## src/rtl/dcache_pkg.sv

```systemverilog
// Shared D-cache constants and the flush FSM state encoding, used by the cache and its flush unit.
package dcache_pkg;
  localparam int DC_SETS   = 32;
  localparam int DC_SET_W  = $clog2(DC_SETS);
  localparam int DC_ADDR_W = 64;
  localparam int DC_TAG_W  = DC_ADDR_W - DC_SET_W - 2;

  typedef enum logic [1:0] {
    FL_IDLE,
    FL_SCAN,
    FL_WRITE,
    FL_DONE
  } flush_state_e;
endpackage

```

## src/rtl/dcache_flush_walker.sv

```systemverilog
// Set/way cursor for the flush walk: way 0 then way 1 within a set, then the next set.
module dcache_flush_walker
  import dcache_pkg::*;
#(
  parameter int SETS = DC_SETS
) (
  input  logic                    clk,
  input  logic                    rst,
  input  logic                    start,
  input  logic                    advance,
  output logic [$clog2(SETS)-1:0] set_idx,
  output logic                    way,
  output logic                    last
);
  localparam int SET_W = $clog2(SETS);

  logic [SET_W-1:0] set_q, set_d;
  logic             way_q, way_d;

  always_comb begin
    set_d = set_q;
    way_d = way_q;
    if (start) begin
      set_d = '0;
      way_d = 1'b0;
    end else if (advance) begin
      way_d = ~way_q;
      if (way_q) set_d = set_q + 1'b1;
    end
  end

  always_ff @(posedge clk or posedge rst) begin
    if (rst) begin
      set_q <= '0;
      way_q <= 1'b0;
    end else begin
      set_q <= set_d;
      way_q <= way_d;
    end
  end

  // SETS is a power of two, so the final line is all-ones set with way 1.
  assign last    = (&set_q) & way_q;
  assign set_idx = set_q;
  assign way     = way_q;
endmodule

```

## src/rtl/dcache_flush_unit.sv

```systemverilog
// Write-back drain engine: walks every set/way, writes valid+dirty words to memory, clears dirty bits.
// Optional DCACHE_FLUSH_INV_EN adds inv_clr so the flush also invalidates every valid line.
module dcache_flush_unit
  import dcache_pkg::*;
#(
  parameter int SETS   = DC_SETS,
  parameter int ADDR_W = DC_ADDR_W,
  parameter int DATA_W = 32
) (
  input  logic                                clk,
  input  logic                                rst,
  input  logic                                flush_req,
  output logic                                flush_busy,
  output logic                                flush_done,
  output logic [$clog2(SETS)-1:0]             cache_set,
  output logic                                cache_way,
  input  logic                                line_valid,
  input  logic                                line_dirty,
  input  logic [ADDR_W-$clog2(SETS)-3:0]      line_tag,
  input  logic [DATA_W-1:0]                   line_data,
  output logic                                dirty_clr,
  output logic [$clog2(SETS)-1:0]             clr_set,
  output logic                                clr_way,
`ifdef DCACHE_FLUSH_INV_EN
  output logic                                inv_clr,
`endif
  output logic                                mem_req,
  output logic [ADDR_W-1:0]                   mem_addr,
  output logic [DATA_W-1:0]                   mem_wdata,
  input  logic                                mem_ready
);
  localparam int SET_W = $clog2(SETS);

  flush_state_e      state_q, state_d;
  logic              walk_start, walk_adv, walk_last;
  logic              load_wr;
  logic [ADDR_W-1:0] addr_q;
  logic [DATA_W-1:0] wdata_q;
  logic [SET_W-1:0]  clr_set_q;
  logic              clr_way_q;
  logic              dirty_clr_q, dirty_clr_d;
`ifdef DCACHE_FLUSH_INV_EN
  logic              inv_clr_q, inv_clr_d;
`endif

  dcache_flush_walker #(.SETS(SETS)) u_walker (
    .clk     (clk),
    .rst     (rst),
    .start   (walk_start),
    .advance (walk_adv),
    .set_idx (cache_set),
    .way     (cache_way),
    .last    (walk_last)
  );

  always_comb begin
    state_d     = state_q;
    walk_start  = 1'b0;
    walk_adv    = 1'b0;
    load_wr     = 1'b0;
    dirty_clr_d = 1'b0;
`ifdef DCACHE_FLUSH_INV_EN
    inv_clr_d   = 1'b0;
`endif
    unique case (state_q)
      FL_IDLE: begin
        if (flush_req) begin
          walk_start = 1'b1;
          state_d    = FL_SCAN;
        end
      end
      FL_SCAN: begin
        if (line_valid && line_dirty) begin
          load_wr = 1'b1;
          state_d = FL_WRITE;
        end else begin
`ifdef DCACHE_FLUSH_INV_EN
          inv_clr_d = line_valid;
`endif
          walk_adv = 1'b1;
          if (walk_last) state_d = FL_DONE;
        end
      end
      FL_WRITE: begin
        // The walker still points at the written line, so last is valid here.
        if (mem_ready) begin
          dirty_clr_d = 1'b1;
`ifdef DCACHE_FLUSH_INV_EN
          inv_clr_d   = 1'b1;
`endif
          walk_adv    = 1'b1;
          state_d     = walk_last ? FL_DONE : FL_SCAN;
        end
      end
      FL_DONE: state_d = FL_IDLE;
      default: state_d = FL_IDLE;
    endcase
  end

  always_ff @(posedge clk or posedge rst) begin
    if (rst) begin
      state_q     <= FL_IDLE;
      addr_q      <= '0;
      wdata_q     <= '0;
      clr_set_q   <= '0;
      clr_way_q   <= 1'b0;
      dirty_clr_q <= 1'b0;
    end else begin
      state_q     <= state_d;
      dirty_clr_q <= dirty_clr_d;
      if (load_wr) begin
        addr_q  <= {line_tag, cache_set, 2'b00};
        wdata_q <= line_data;
      end
      // Capture the examined line; the clear pulse always lands one cycle later.
      if (state_q == FL_SCAN) begin
        clr_set_q <= cache_set;
        clr_way_q <= cache_way;
      end
    end
  end

`ifdef DCACHE_FLUSH_INV_EN
  always_ff @(posedge clk or posedge rst) begin
    if (rst) inv_clr_q <= 1'b0;
    else     inv_clr_q <= inv_clr_d;
  end
  assign inv_clr = inv_clr_q;
`endif

  assign flush_busy = (state_q != FL_IDLE);
  assign flush_done = (state_q == FL_DONE);
  assign mem_req    = (state_q == FL_WRITE);
  assign mem_addr   = addr_q;
  assign mem_wdata  = wdata_q;
  assign dirty_clr  = dirty_clr_q;
  assign clr_set    = clr_set_q;
  assign clr_way    = clr_way_q;
endmodule
```

## config.mk

```make
export PLATFORM = asap7
export DESIGN_NAME = dcache_flush_unit
export DESIGN_NICKNAME = d
export VERILOG_FILES = /design/src/rtl/dcache_pkg.sv /design/src/rtl/dcache_flush_walker.sv /design/src/rtl/dcache_flush_unit.sv
export SDC_FILE = /design/constraint.sdc
export NUM_CORES = 1
export LEC_CHECK = 0
export BUFFER_PORTS_ARGS = -buffer_cell BUFx2_ASAP7_75t_R
export CAP_MARGIN = 10
export CORE_MARGIN = 1
export CORE_UTILIZATION = 56
export CORNER = WC
export CTS_BUF_LIST = BUFx4_ASAP7_75t_R BUFx8_ASAP7_75t_R
export CTS_CLUSTER_SIZE = 8
export DETAILED_ROUTE_END_ITERATION = 10
export GPL_ROUTABILITY_DRIVEN = 0
export PLACE_DENSITY = 0.95
export SYNTH_ARGS = -nofsm -noshare
export SYNTH_HDL_FRONTEND = slang
export SYNTH_SLANG_ARGS = --single-unit
export TNS_END_PERCENT = 20
```

## constraint.sdc

```tcl
# times in ps, capacitances in fF
create_clock -name clk -period 1183 [get_ports clk]
set_input_delay 0 -clock clk [delete_from_list [all_inputs] [get_ports clk]]
set_output_delay 0 -clock clk [all_outputs]
set_load 2 [all_outputs]
```

# Word level (Yosys, flattened, before mapping)
# Index checks and enable logic that the tools add are counted.
# totals
elab_cells	44
in_bits	95
register_bits	109
# classes
n_addsub	1
n_reduce_logical	8
n_mux	19
eq_ne	6
bitwise	2
# op_table
operator	count
5-bit two-way mux	3
2-bit two-way mux	5
1-bit two-way mux	9
2-bit case mux with 4 select lines	1
2-bit nonzero test	3
5-bit by 1-bit adder with 5-bit output, second input constant	1
5-bit AND reduction	1
2-bit equality test, second input constant	2
3-bit inequality test, second input constant	1
3-bit AND reduction	1
2-bit by 1-bit equality test with 1-bit output, second input constant	1
2-bit zero test	1
2-bit by 1-bit inequality test with 1-bit output, second input constant	1
2-bit inequality test, second input constant	1
1-bit case mux with 2 select lines	1
2-bit AND reduction	1
1-bit AND	1
1-bit logical AND	1
1-bit NOT	1

# Logic depth before layout (Yosys ltp)
# Gate-level depths: netlist of run 1.
# logic_depth
depth_word	5
ltp_mapped	6
mapped_depth_nobuf	5

# Modules after synthesis
# From an unflattened synthesis of run 1, not the netlist that was laid out.
# hier_totals
cells_unflattened	511
area_unflattened_um2	76.020
# by_module_without_submodules
mod	instances	area_each_um2	cells_per_inst
dcache_flush_unit	1	70.144	470
dcache_flush_walker	1	5.876	41

# Worst setup path after synthesis of run 1
# Ideal clock, no wire load.
# synth_timing
kind	register -> register
start	register state_q[1]
end	register u_walker.set_q[4], in the netlist u_walker.set_idx[4]
n_path_buf	1
setup_slack_ps	823.2
t_arrival_ps	326.8
path_stages_with_launch	7
period_less_slack_ps	359.8
path_cell_list	DFFASRHQNx1 -> INVx3 -> OR3x1 -> AO21x1 -> OAI21x1 -> OA211x2 -> BUFx3
# synth_between
elab_chain_len	4
word_cells_on_any_way	9
cone_classes	eq/ne (2); mux (3); reduce/logical (4)
# synth_rtl
element	line	rtl
start, declared	dcache_flush_unit.sv:34	flush_state_e state_q, state_d;
start signal, assigned	dcache_flush_unit.sv:109	state_q <= state_d;
2-bit equality test (tied with other cells)	dcache_flush_unit.sv:65	unique case (state_q)
1-bit case mux with 2 select lines / 1-bit two-way mux (equally long branches)	dcache_flush_unit.sv:65	
2-bit nonzero test (no source line)	n/a	
2-bit AND reduction (no source line)	n/a	
end signal, assigned	dcache_flush_walker.sv:37	set_q <= set_d;
end, declared	dcache_flush_walker.sv:17	logic [SET_W-1:0] set_q, set_d;
# Parallel ways exist; a longest one is shown, timed or not.
# A chain may end at the register's enable or synchronous reset.

# Worst setup path in the final report of run 1
# layout_timing
start	register state_q[0]
end	register addr_q[36], in the netlist mem_addr[36]
# layout_between
elab_chain_len	2
# layout_rtl
element	line	rtl
2-bit by 1-bit equality test with 1-bit output	dcache_flush_unit.sv:65	
1-bit two-way mux	dcache_flush_unit.sv:65	
end signal, assigned	dcache_flush_unit.sv:112	addr_q <= {line_tag, cache_set, 2'b00};
end, declared	dcache_flush_unit.sv:37	logic [ADDR_W-1:0] addr_q;
# Every way passes these cells.

==> flow_summary.toml, run 1 <==
[critical_path]
crit_required_ps = 1255
crit_fanout = 47
critPathKind = "flip-flop to flip-flop"
worstSetupStartpointType = "flip-flop"
critPathLaunch = "state_q[0]$_DFFE_PP0P_"
r2r_start = "state_q[0]$_DFFE_PP0P_"
arrival_ps = 806
end_kind = "flip-flop"

[yosys]
ys_types = 22
yosysSeqAreaShare_pct = 57.8
ys_seq_elements = 109
syn_inst = 493
yosysWarnings = 1
netlist_area_sq_um = 71.4
synth.avg_cell_area_sq_um = 0.145

[floorplanning]
die_y_microns = 13.3
design.die.area_sq_um = 177
start_util_pct = 57.5
rows = 41
fp.dieW_microns = 13.3
io_pins = 207
core_sq_um = 124

[finish]
regArea_sq_um = 41.3
fin_cells = 1144
final_cell_mix = "BUFx2, INVx1, DFFASRHQNx1, TIEHIx1, OA21x2"
n_fill_cell = 360
antenna_cells = 0
synthToLayoutAreaGrowth_pct = 57.4
drive_above_1_share_pct = 57.5
multi_input_area_sq_um = 22.4
nNetsFinal = 1156
final_common_cell = "BUFx2"

[timing]
finalHoldViolCount = 1
slew_violations = 0
fmax_mhz = 1360
finalSetupViolations = 0
fin_crit_sh_pct = 62.1
fin_crit_ps = 734
hold_ws_ps = -0.212
relSlewSlack_pct = 14.0
fin_setup_tns_ps = 0
fin_worst_skew_ps = 6.83
grt_setup_unrepaired = "false"
worst_slew_pin_slew_ps = 275

[route]
dr.pass1.iters = 4
wire_per_inst_microns = 2.33
avgViaCountPerCell = 6.75
drt_iter0_drc = 200
drc = 0
num_vias = 7725
drt_wl_total_microns = 2670
final_antenna_net_count = 0

[global_routing]
track_usage_pct = 14.5
grt_max_degree = 68
grt_pass1_wl_microns = 3280
grt_pass1_vias = 6375
grt_overflow_total = 0

[placement]
portBuffers = 204
dp.cells = 858
dp_hpwl_microns = 1250

[pwr]
leakagePower_uw = 1.07
peakVddDrop_v = 0.00361
power-per-cell-area_mw_per_mm2 = 4420

[clock_network]
root_buffer = "BUFx4"
clkTransAtPathRegs_ps = 45
insertion_delay_ps = 97
cts_tree = "built"
numCtsBuffers = 9
htree_levels = 3
cts_sinks = 109
cts_setup_buffers = 0
cts_buffer_depth = 2

[outcome]
violations = "hold timing"
status = "finished, violations left"

[job]
cap_violations = 0

[hold_path]
hold_class = "input pin to asynchronous set/reset pin"
worst max-delay path: stages (launching register included):
cell and delay (ps):
DFFASRHQNx1 144, INVx1 38, AND2x2 121, NAND2x1 135, BUFx2 157, OA21x2 73
BUFx2 30
area by class of cell:
class,count,share of cell area (%)
clock buffer,12,1.09
multi-input combinational,233,19.9
inverter,114,4.50
sequential,109,36.7
tap,82,2.13
tie,111,4.32
timing repair buffer,483,31.3
per-layer routing:
layer  global-route usage, %  wire length (microns)  vias up
M3                      31.1                   1380     1111
M4                      4.97                    453      146
M1                         -                      -     2566
M6                         0                      2        0
M7                         0                      0        -
M2                      30.1                    694     3900
M5                      5.40                    137        2
metrics by stage:
stage | total power [uW] | instance area [sq um] | hold slack [ps] | utilization (%) | setup slack, ps
floorplan | 331 | 76.2 | 14.8 | - | 670
global placement | 387 | 91.2 | 40.2 | 73.4 | 527
detailed placement | 393 | 91.2 | 40.4 | 73.4 | 512
CTS | 459 | 105 | -67.6 | 84.7 | 479
global route | 508 | 112 | 0.547 | 90.4 | 432
finish | 497 | 112 | -0.212 | 90.4 | 449
flip-flops by register name, indices dropped and copies added (netlist names):
| name | cells |
|---|---|
| mem_addr | 62 |
| mem_wdata | 32 |
| dirty_clr | 1 |
| clr_way | 1 |
| u_walker.way | 1 |
| u_walker.set_idx | 5 |
| clr_set | 5 |
| state_q | 2 |
logic make-up (layout without fill, tap and decap cells):
family / Yosys count / in the layout / share of synthesized area, %
DFF: 109 / 109 / 57.8
xor gates and xnor gates: 3 / 3 / 0.714
buffers and inverters: 149 / 609 / 10.8
other: 2 / 111 / 0.122
and+or+nand+nor: 27 / 27 / 3.49
AOI/OAI and AO/OA: 203 / 203 / 27.1
power breakdown:
| part | switching, uW | leakage, uW | internal [uW] |
|---|---|---|---|
| Clock | 26.1 | 0.0198 | 14.3 |
| Combinational | 138 | 0.771 | 150 |
| Sequential | 17.9 | 0.281 | 148 |
| Total | 183 | 1.07 | 313 |
synth_stat cells:
cell / count / area [sq um]
BUFx6f: 1 / 0.146
BUFx2: 31 / 2.26
AND2x2: 5 / 0.437
AND3x1: 1 / 0.0875
NOR2x1: 2 / 0.175
OA211x2: 2 / 0.233
NAND2x1: 4 / 0.350
OAI21x1: 2 / 0.233
OR2x2: 3 / 0.262
OR4x1: 1 / 0.102
BUFx3: 3 / 0.262
INVx1: 113 / 4.94
INVx3: 1 / 0.0729
DFFASRHQNx1: 109 / 41.3
AND2x4: 2 / 0.292
XNOR2x1: 2 / 0.350
TIELOx1: 1 / 0.0437
XNOR2x2: 1 / 0.160
OR3x1: 9 / 0.787
AO21x1: 98 / 8.57
TIEHIx1: 1 / 0.0437
OA21x2: 101 / 10.3
path summary, 6_finish.rpt:
| check | cells after the start | end | slack, ps |
|---|---|---|---|
| min in group clk | 5 | mem_wdata[19]$_DFFE_PP0P_ | 8 |
| max | 6 | mem_addr[36]$_DFFE_PP0P_ | 449 |
| min reg2reg | 2 | u_walker.set_idx[2]$_DFFE_PP0P_ | 111 |
| max in group asynchronous | 5 | mem_addr[56]$_DFFE_PP0P_ | 948 |
| max reg2reg | 6 | mem_addr[36]$_DFFE_PP0P_ | 449 |
| min | 4 | mem_addr[25]$_DFFE_PP0P_ | -0.2 |
timing repair:
item                                   4_1_cts  5_1_grt
endpoints found under the hold margin      162      103
hold buffers                               177       97
gates resized for setup                      0        0
No activity file was read; power rests on OpenSTA's default activity.
==> inputs of run 2 (changes only) <==
Settings changed: ABC_AREA from default to 1, CORE_UTILIZATION 56 to 47, PLACE_DENSITY 0.95 to 0.86.
Clock period 1183 ps to 623 ps, I/O delays scaled along.
==> run 2 against run 1 <==
Compared with the run above: cell area grew 3.0%; register-to-register slack lost 360 ps; the flow still finishes with violations (hold timing); clock skew grew 0.15 ps; non-clock buffer count grew 20; count of clock-buffer cells in the layout is the same; maximum frequency grew 37%; flip-flop and latch count is the same; largest power group unchanged.
==> flow_summary.toml, run 2 <==
[outcome]
status = "finished, violations left"
violations = "hold timing"

[route]
avgViaCountPerCell = 5.67
num_vias = 6778
drt_iter0_drc = 304
dr.pass1.iters = 4
wl_m3_microns = 1090
wire_per_inst_microns = 1.71
drt-m2-wl_microns = 605
final_antenna_net_count = 0
dr_wl_m4_microns = 224
top_layer = "M5"
drt_wl_total_microns = 2050
drc = 0

[critical_path]
crit_required_ps = 718
rr_worst_depth = 7
crit_fanout = 84
arrival_ps = 630
r2r_start = "state_q[0]$_DFFE_PP0P_"
critPathKind = "flip-flop to flip-flop"
r2r_end = "mem_addr[40]$_DFFE_PP0P_"
end_kind = "flip-flop"
path_cells = "INVx3 > NAND2x2 > NOR2x2 > BUFx5 > NOR2x1 > AO21x1 > BUFx2"
worstSetupStartpointType = "flip-flop"
critPathLaunch = "state_q[0]$_DFFE_PP0P_"
slowest_stage = "DFFASRHQNx1"
cpPeakStageDelay_ps = 141
r2r_slack_ps = 88

[floorplanning]
design.die.area_sq_um = 208
rows = 45
io_pins = 207
fp.dieW_microns = 14.4
die_y_microns = 14.4
start_util_pct = 48.4
core_sq_um = 150

[finish]
drive_above_1_share_pct = 48.3
largest_reg_flops = 62
antenna_cells = 0
final_cell_mix = "BUFx2, INVx1, NOR2x1"
synthToLayoutAreaGrowth_pct = 59.4
nNetsFinal = 1196
n_fill_cell = 636
final_common_cell = "BUFx2"

[global_routing]
grt_max_degree = 85
grt_overflow_total = 0
grt_pass1_wl_microns = 2810
track_usage_pct = 10.4
grt_pass1_vias = 5949

[clock_network]
insertion_delay_ps = 97
post_cts_resize_count = 0
root_buffer = "BUFx4"
cts_buffer_depth = 2
cts_tree = "built"
clkTransAtPathRegs_ps = 46
cts_setup_buffers = 0
numCtsBuffers = 9
cts_sinks = 109
htree_levels = 3
hold_buffers = 183

[placement]
dp_hpwl_microns = 1180
portBuffers = 204
place_ws_ps = 150

[timing]
worst_slew_pin_slew_ps = 274
fin_crit_ps = 535
hold_ws_ps = -6.53
worst_slack_ps = 88.4
relSlewSlack_pct = 14.4
finalHoldViolCount = 7
grt_setup_unrepaired = "false"
fin_worst_skew_ps = 6.98
fin_setup_tns_ps = 0
slew_violations = 0
finalSetupViolations = 0
fmax_mhz = 1870
fin_crit_sh_pct = 85.8

[yosys]
yosysMostFrequentCell = "INVx1"
synthFlopType = "DFFASRHQNx1"
async_flop_share_pct = 100
yosysTopAreaCellShare_pct = 56.9
ys_seq_elements = 109
synthTopCellsByArea = "DFFASRHQNx1, NOR2x1, AO21x1"
synth_top_area_cell = "DFFASRHQNx1"
synth_commonest_cells = "INVx1, NOR2x1, DFFASRHQNx1"
yosysSeqAreaShare_pct = 56.9
synth.avg_cell_area_sq_um = 0.145
yosysWarnings = 1
syn_inst = 502
netlist_area_sq_um = 72.7
ys_types = 23

[pwr]
power_uw = 875
peakVddDrop_v = 0.00243
leakagePower_uw = 1.10
power-per-cell-area_mw_per_mm2 = 7560

[hold_path]
hold_class = "input pin to asynchronous set/reset pin"

[job]
cap_violations = 0
[run 2: cell types whose count changed after synthesis, sizes merged, moves of 5 or more]
| cell | before | now |
|---|---|---|
| NAND2 | 4 | 13 |
| OR3 | 9 | 0 |
| AND2 | 7 | 2 |
| OA21 | 101 | 0 |
| NAND3 | 0 | 11 |
| NOR2 | 2 | 111 |
| BUF | 35 | 24 |
[run 2: final cells by class]
type / instances / area [sq um] / area share (%)
Clock buffer: 12 / 1.22 / 1.06
Multi-Input combinational cell: 251 / 23.5 / 20.3
Clock inverter: 4 / 0.292 / 0.252
Timing Repair Buffer: 503 / 36.8 / 31.8
Inverter: 116 / 5.15 / 4.44
Tap cell: 90 / 2.62 / 2.27
Sequential cell: 109 / 41.3 / 35.7
Tie cell: 111 / 4.86 / 4.19
[run 2: metal layers]
layer	up-vias	global-route usage (%)
M4	147	3.51
M2	3514	21.3
M7	-	0
M6	0	0
M3	540	21.9
M5	0	4.60
M1	2577	-
[run 2: worst max-delay path: cells and delay by family (launching register included)]
kind	cells	cell delay, ps
buffers and inverters	3	177
DFF	1	141
and+or+nand+nor	3	129
AOI/OAI and AO/OA	1	44
[run 2: report_power, final]
part | leakage, uW | total [uW] | internal (uW) | switching [uW]
clock network | 0.0240 | 79.9 | 29.2 | 50.7
registers | 0.250 | 327 | 265 | 61.8
logic | 0.825 | 468 | 247 | 220
[run 2: worst max-delay path by stage]
stage | endpoint | slack (ps) | depth (start not counted)
2_1_floorplan | clr_set[0]$_DFFE_PP0P_ | 110 | 1
3_3_place_gp | mem_addr[46]$_DFFE_PP0P_ | 158 | 6
3_5_place_dp | mem_addr[47]$_DFFE_PP0P_ | 150 | 6
4_1_cts | mem_addr[47]$_DFFE_PP0P_ | 117 | 7
5_1_grt | mem_addr[57]$_DFFE_PP0P_ | 82 | 7
6_report | mem_addr[40]$_DFFE_PP0P_ | 88 | 7
[run 2: kinds of logic (layout without fill, tap and decap cells)]
logic type	count (synthesis)	in the layout	synth area share (%)
compound gates	109	109	13.6
buf+inv	140	635	10.7
xor+xnor	2	2	0.442
other cells	2	111	0.120
simple gates	140	140	18.3
flops	109	109	56.9
[run 2: metrics by stage]
stage / util (%) / hold WS, ps / cells / area (sq um)
2_1_floorplan: - / 10.6 / 611 / 77.4
3_3_place_gp: 61.8 / 36.1 / 885 / 92.8
3_5_place_dp: 61.8 / 36.4 / 885 / 92.8
4_1_cts: 71.6 / -73.8 / 1084 / 108
5_1_grt: 77.1 / -0.727 / 1196 / 116
6_report: 77.1 / -6.53 / 1196 / 116
==> inputs of run 3 (changes only) <==
Settings changed: PLACE_DENSITY 0.86 to 0.79, SETUP_SLACK_MARGIN from default to 40.0.
==> run 3 against run 2 <==
Compared with the run above: the flow now finishes without violations; first-iteration DRC count down 41%; total power up 0.72%; sequential share of layout area down 0.15 points; largest power group unchanged.
==> flow_summary.toml, run 3 (synthesis results as in run 2) <==
[clock_network]
cts_sinks = 109
cts_setup_buffers = 0
root_buffer = "BUFx4"
insertion_delay_ps = 96
htree_levels = 3
cts_buffer_depth = 2
post_cts_resize_count = 0
cts_tree = "built"
clkTransAtPathRegs_ps = 44
numCtsBuffers = 9

[job]
cap_violations = 0

[global_routing]
busiest_layer = "M2"
globalRoutem2Util_pct = 22.2
track_usage_pct = 10.4
grt_max_degree = 58
grt_pass1_vias = 6023
gr-usage-m3_pct = 21.1
grt_overflow_total = 0
globalRoutem4Util_pct = 3.38
grt_pass1_wl_microns = 2800

[timing]
finalSetupViolations = 0
worst_slew_pin_slew_ps = 164
fmax_mhz = 1860
fin_crit_sh_pct = 86.1
fin_crit_ps = 536
fin_worst_skew_ps = 7.09
finalHoldViolCount = 0
grt_setup_unrepaired = "false"
slew_violations = 0
hold_ws_ps = 6.25
fin_setup_tns_ps = 0
relSlewSlack_pct = 48.8

[finish]
antenna_cells = 0
synthToLayoutAreaGrowth_pct = 60.1
fin_area_sq_um = 116
nNetsFinal = 1200
drive_above_1_share_pct = 48.4
final_cell_mix = "BUFx2, INVx1, NOR2x1"
utilization_pct = 77.4
final_common_cell = "BUFx2"
n_fill_cell = 628
largest_reg_flops = 62

[critical_path]
arrival_ps = 605
worstSetupStartpointType = "flip-flop"
end_kind = "flip-flop"
crit_required_ps = 692
crit_fanout = 24
critPathKind = "flip-flop to flip-flop"

[pwr]
p_sw_share_pct = 37.9
leakagePower_uw = 1.11
seq_power_share_pct = 37.1
power_uw = 881
power-per-cell-area_mw_per_mm2 = 7580
p_int_uw = 546
p_clk_share_pct = 9.5
peakVddDrop_v = 0.00242
p_sw_uw = 334
p_comb_share_pct = 53.3

[floorplanning]
rows = 45
design.die.area_sq_um = 208
core_sq_um = 150
fp.dieW_microns = 14.4
start_util_pct = 48.4
die_y_microns = 14.4
io_pins = 207

[placement]
placed_area_sq_um = 93.3
portBuffers = 204
dp_hpwl_microns = 1220

[route]
final_antenna_net_count = 0
drt_iter0_drc = 178
wl_m3_microns = 1060
dr_wl_m4_microns = 245
drt_wl_total_microns = 2060
dr.pass1.iters = 4
drt-m2-wl_microns = 643
avgViaCountPerCell = 5.81
drc = 0
num_vias = 6970
wire_per_inst_microns = 1.72

[outcome]
status = "completed"

[hold_path]
hold_class = "input pin to flip-flop"
==> run 3: cell type report <==
cell class / count / area [sq um] / share of cell area (%)
Tap cell: 90 / 2.62 / 2.26
Clock buffer: 12 / 1.37 / 1.18
Inverter: 116 / 5.15 / 4.43
Timing Repair Buffer: 507 / 37.2 / 32.0
Clock inverter: 3 / 0.248 / 0.213
Multi-Input combinational cell: 251 / 23.5 / 20.2
Sequential cell: 109 / 41.3 / 35.5
Tie cell: 111 / 4.86 / 4.17
==> run 3: per-stage QoR <==
step | cells | worst slack [ps]
3_3_place_gp | 890 | 143
3_5_place_dp | 890 | 134
5_1_grt | 1199 | 67.7
4_1_cts | 1088 | 103
6_report | 1199 | 86.6
2_1_floorplan | 611 | 110
==> run 3: path summary, 6_finish.rpt <==
kind / from / to / slack (ps) / cells after the start
setup / recovery: state_q[0]$_DFFE_PP0P_ / mem_addr[45]$_DFFE_PP0P_ / 87 / 7
hold / removal: line_data[26] / mem_wdata[26]$_DFFE_PP0P_ / 6 / 5
setup reg to reg: state_q[0]$_DFFE_PP0P_ / mem_addr[45]$_DFFE_PP0P_ / 87 / 7
hold reg to reg: clr_set[2]$_DFFE_PP0P_ / clr_set[2]$_DFFE_PP0P_ / 105 / 2
max in group asynchronous: rst / mem_wdata[18]$_DFFE_PP0P_ / 420 / 6
min in group asynchronous: rst / mem_wdata[30]$_DFFE_PP0P_ / 9 / 5
==> run 3: power by group through the flow <==
stage                     logic [uW]  registers [uW]  clock network (uW)
after floorplan                  260             320                   0
after global placement           360             327                   0
after detailed placement         365             328                   0
after CTS                        426             324                83.8
after global routing             490             331                89.1
final                            470             327                83.9
==> run 3: layer usage <==
layer	part of all wire, %	vias up
M6	0	0
M5	5.6	0
M3	51	598
M7	0	-
M4	12	120
M2	31	3668
M1	-	2584
==> run 3: worst max-delay path, cell delays in order (launching register included) <==
cell and delay (ps):
DFFASRHQNx1 137, INVx3 32, NAND2x2 60, NOR2x2 95
BUFx5 92, NOR2x1 28, AO21x1 32, BUFx2 28
==> run 3: repair_timing <==
item,4_1_cts,5_1_grt
endpoints found under the setup margin,0,0
endpoints found under the hold margin,153,108
hold buffers,183,111
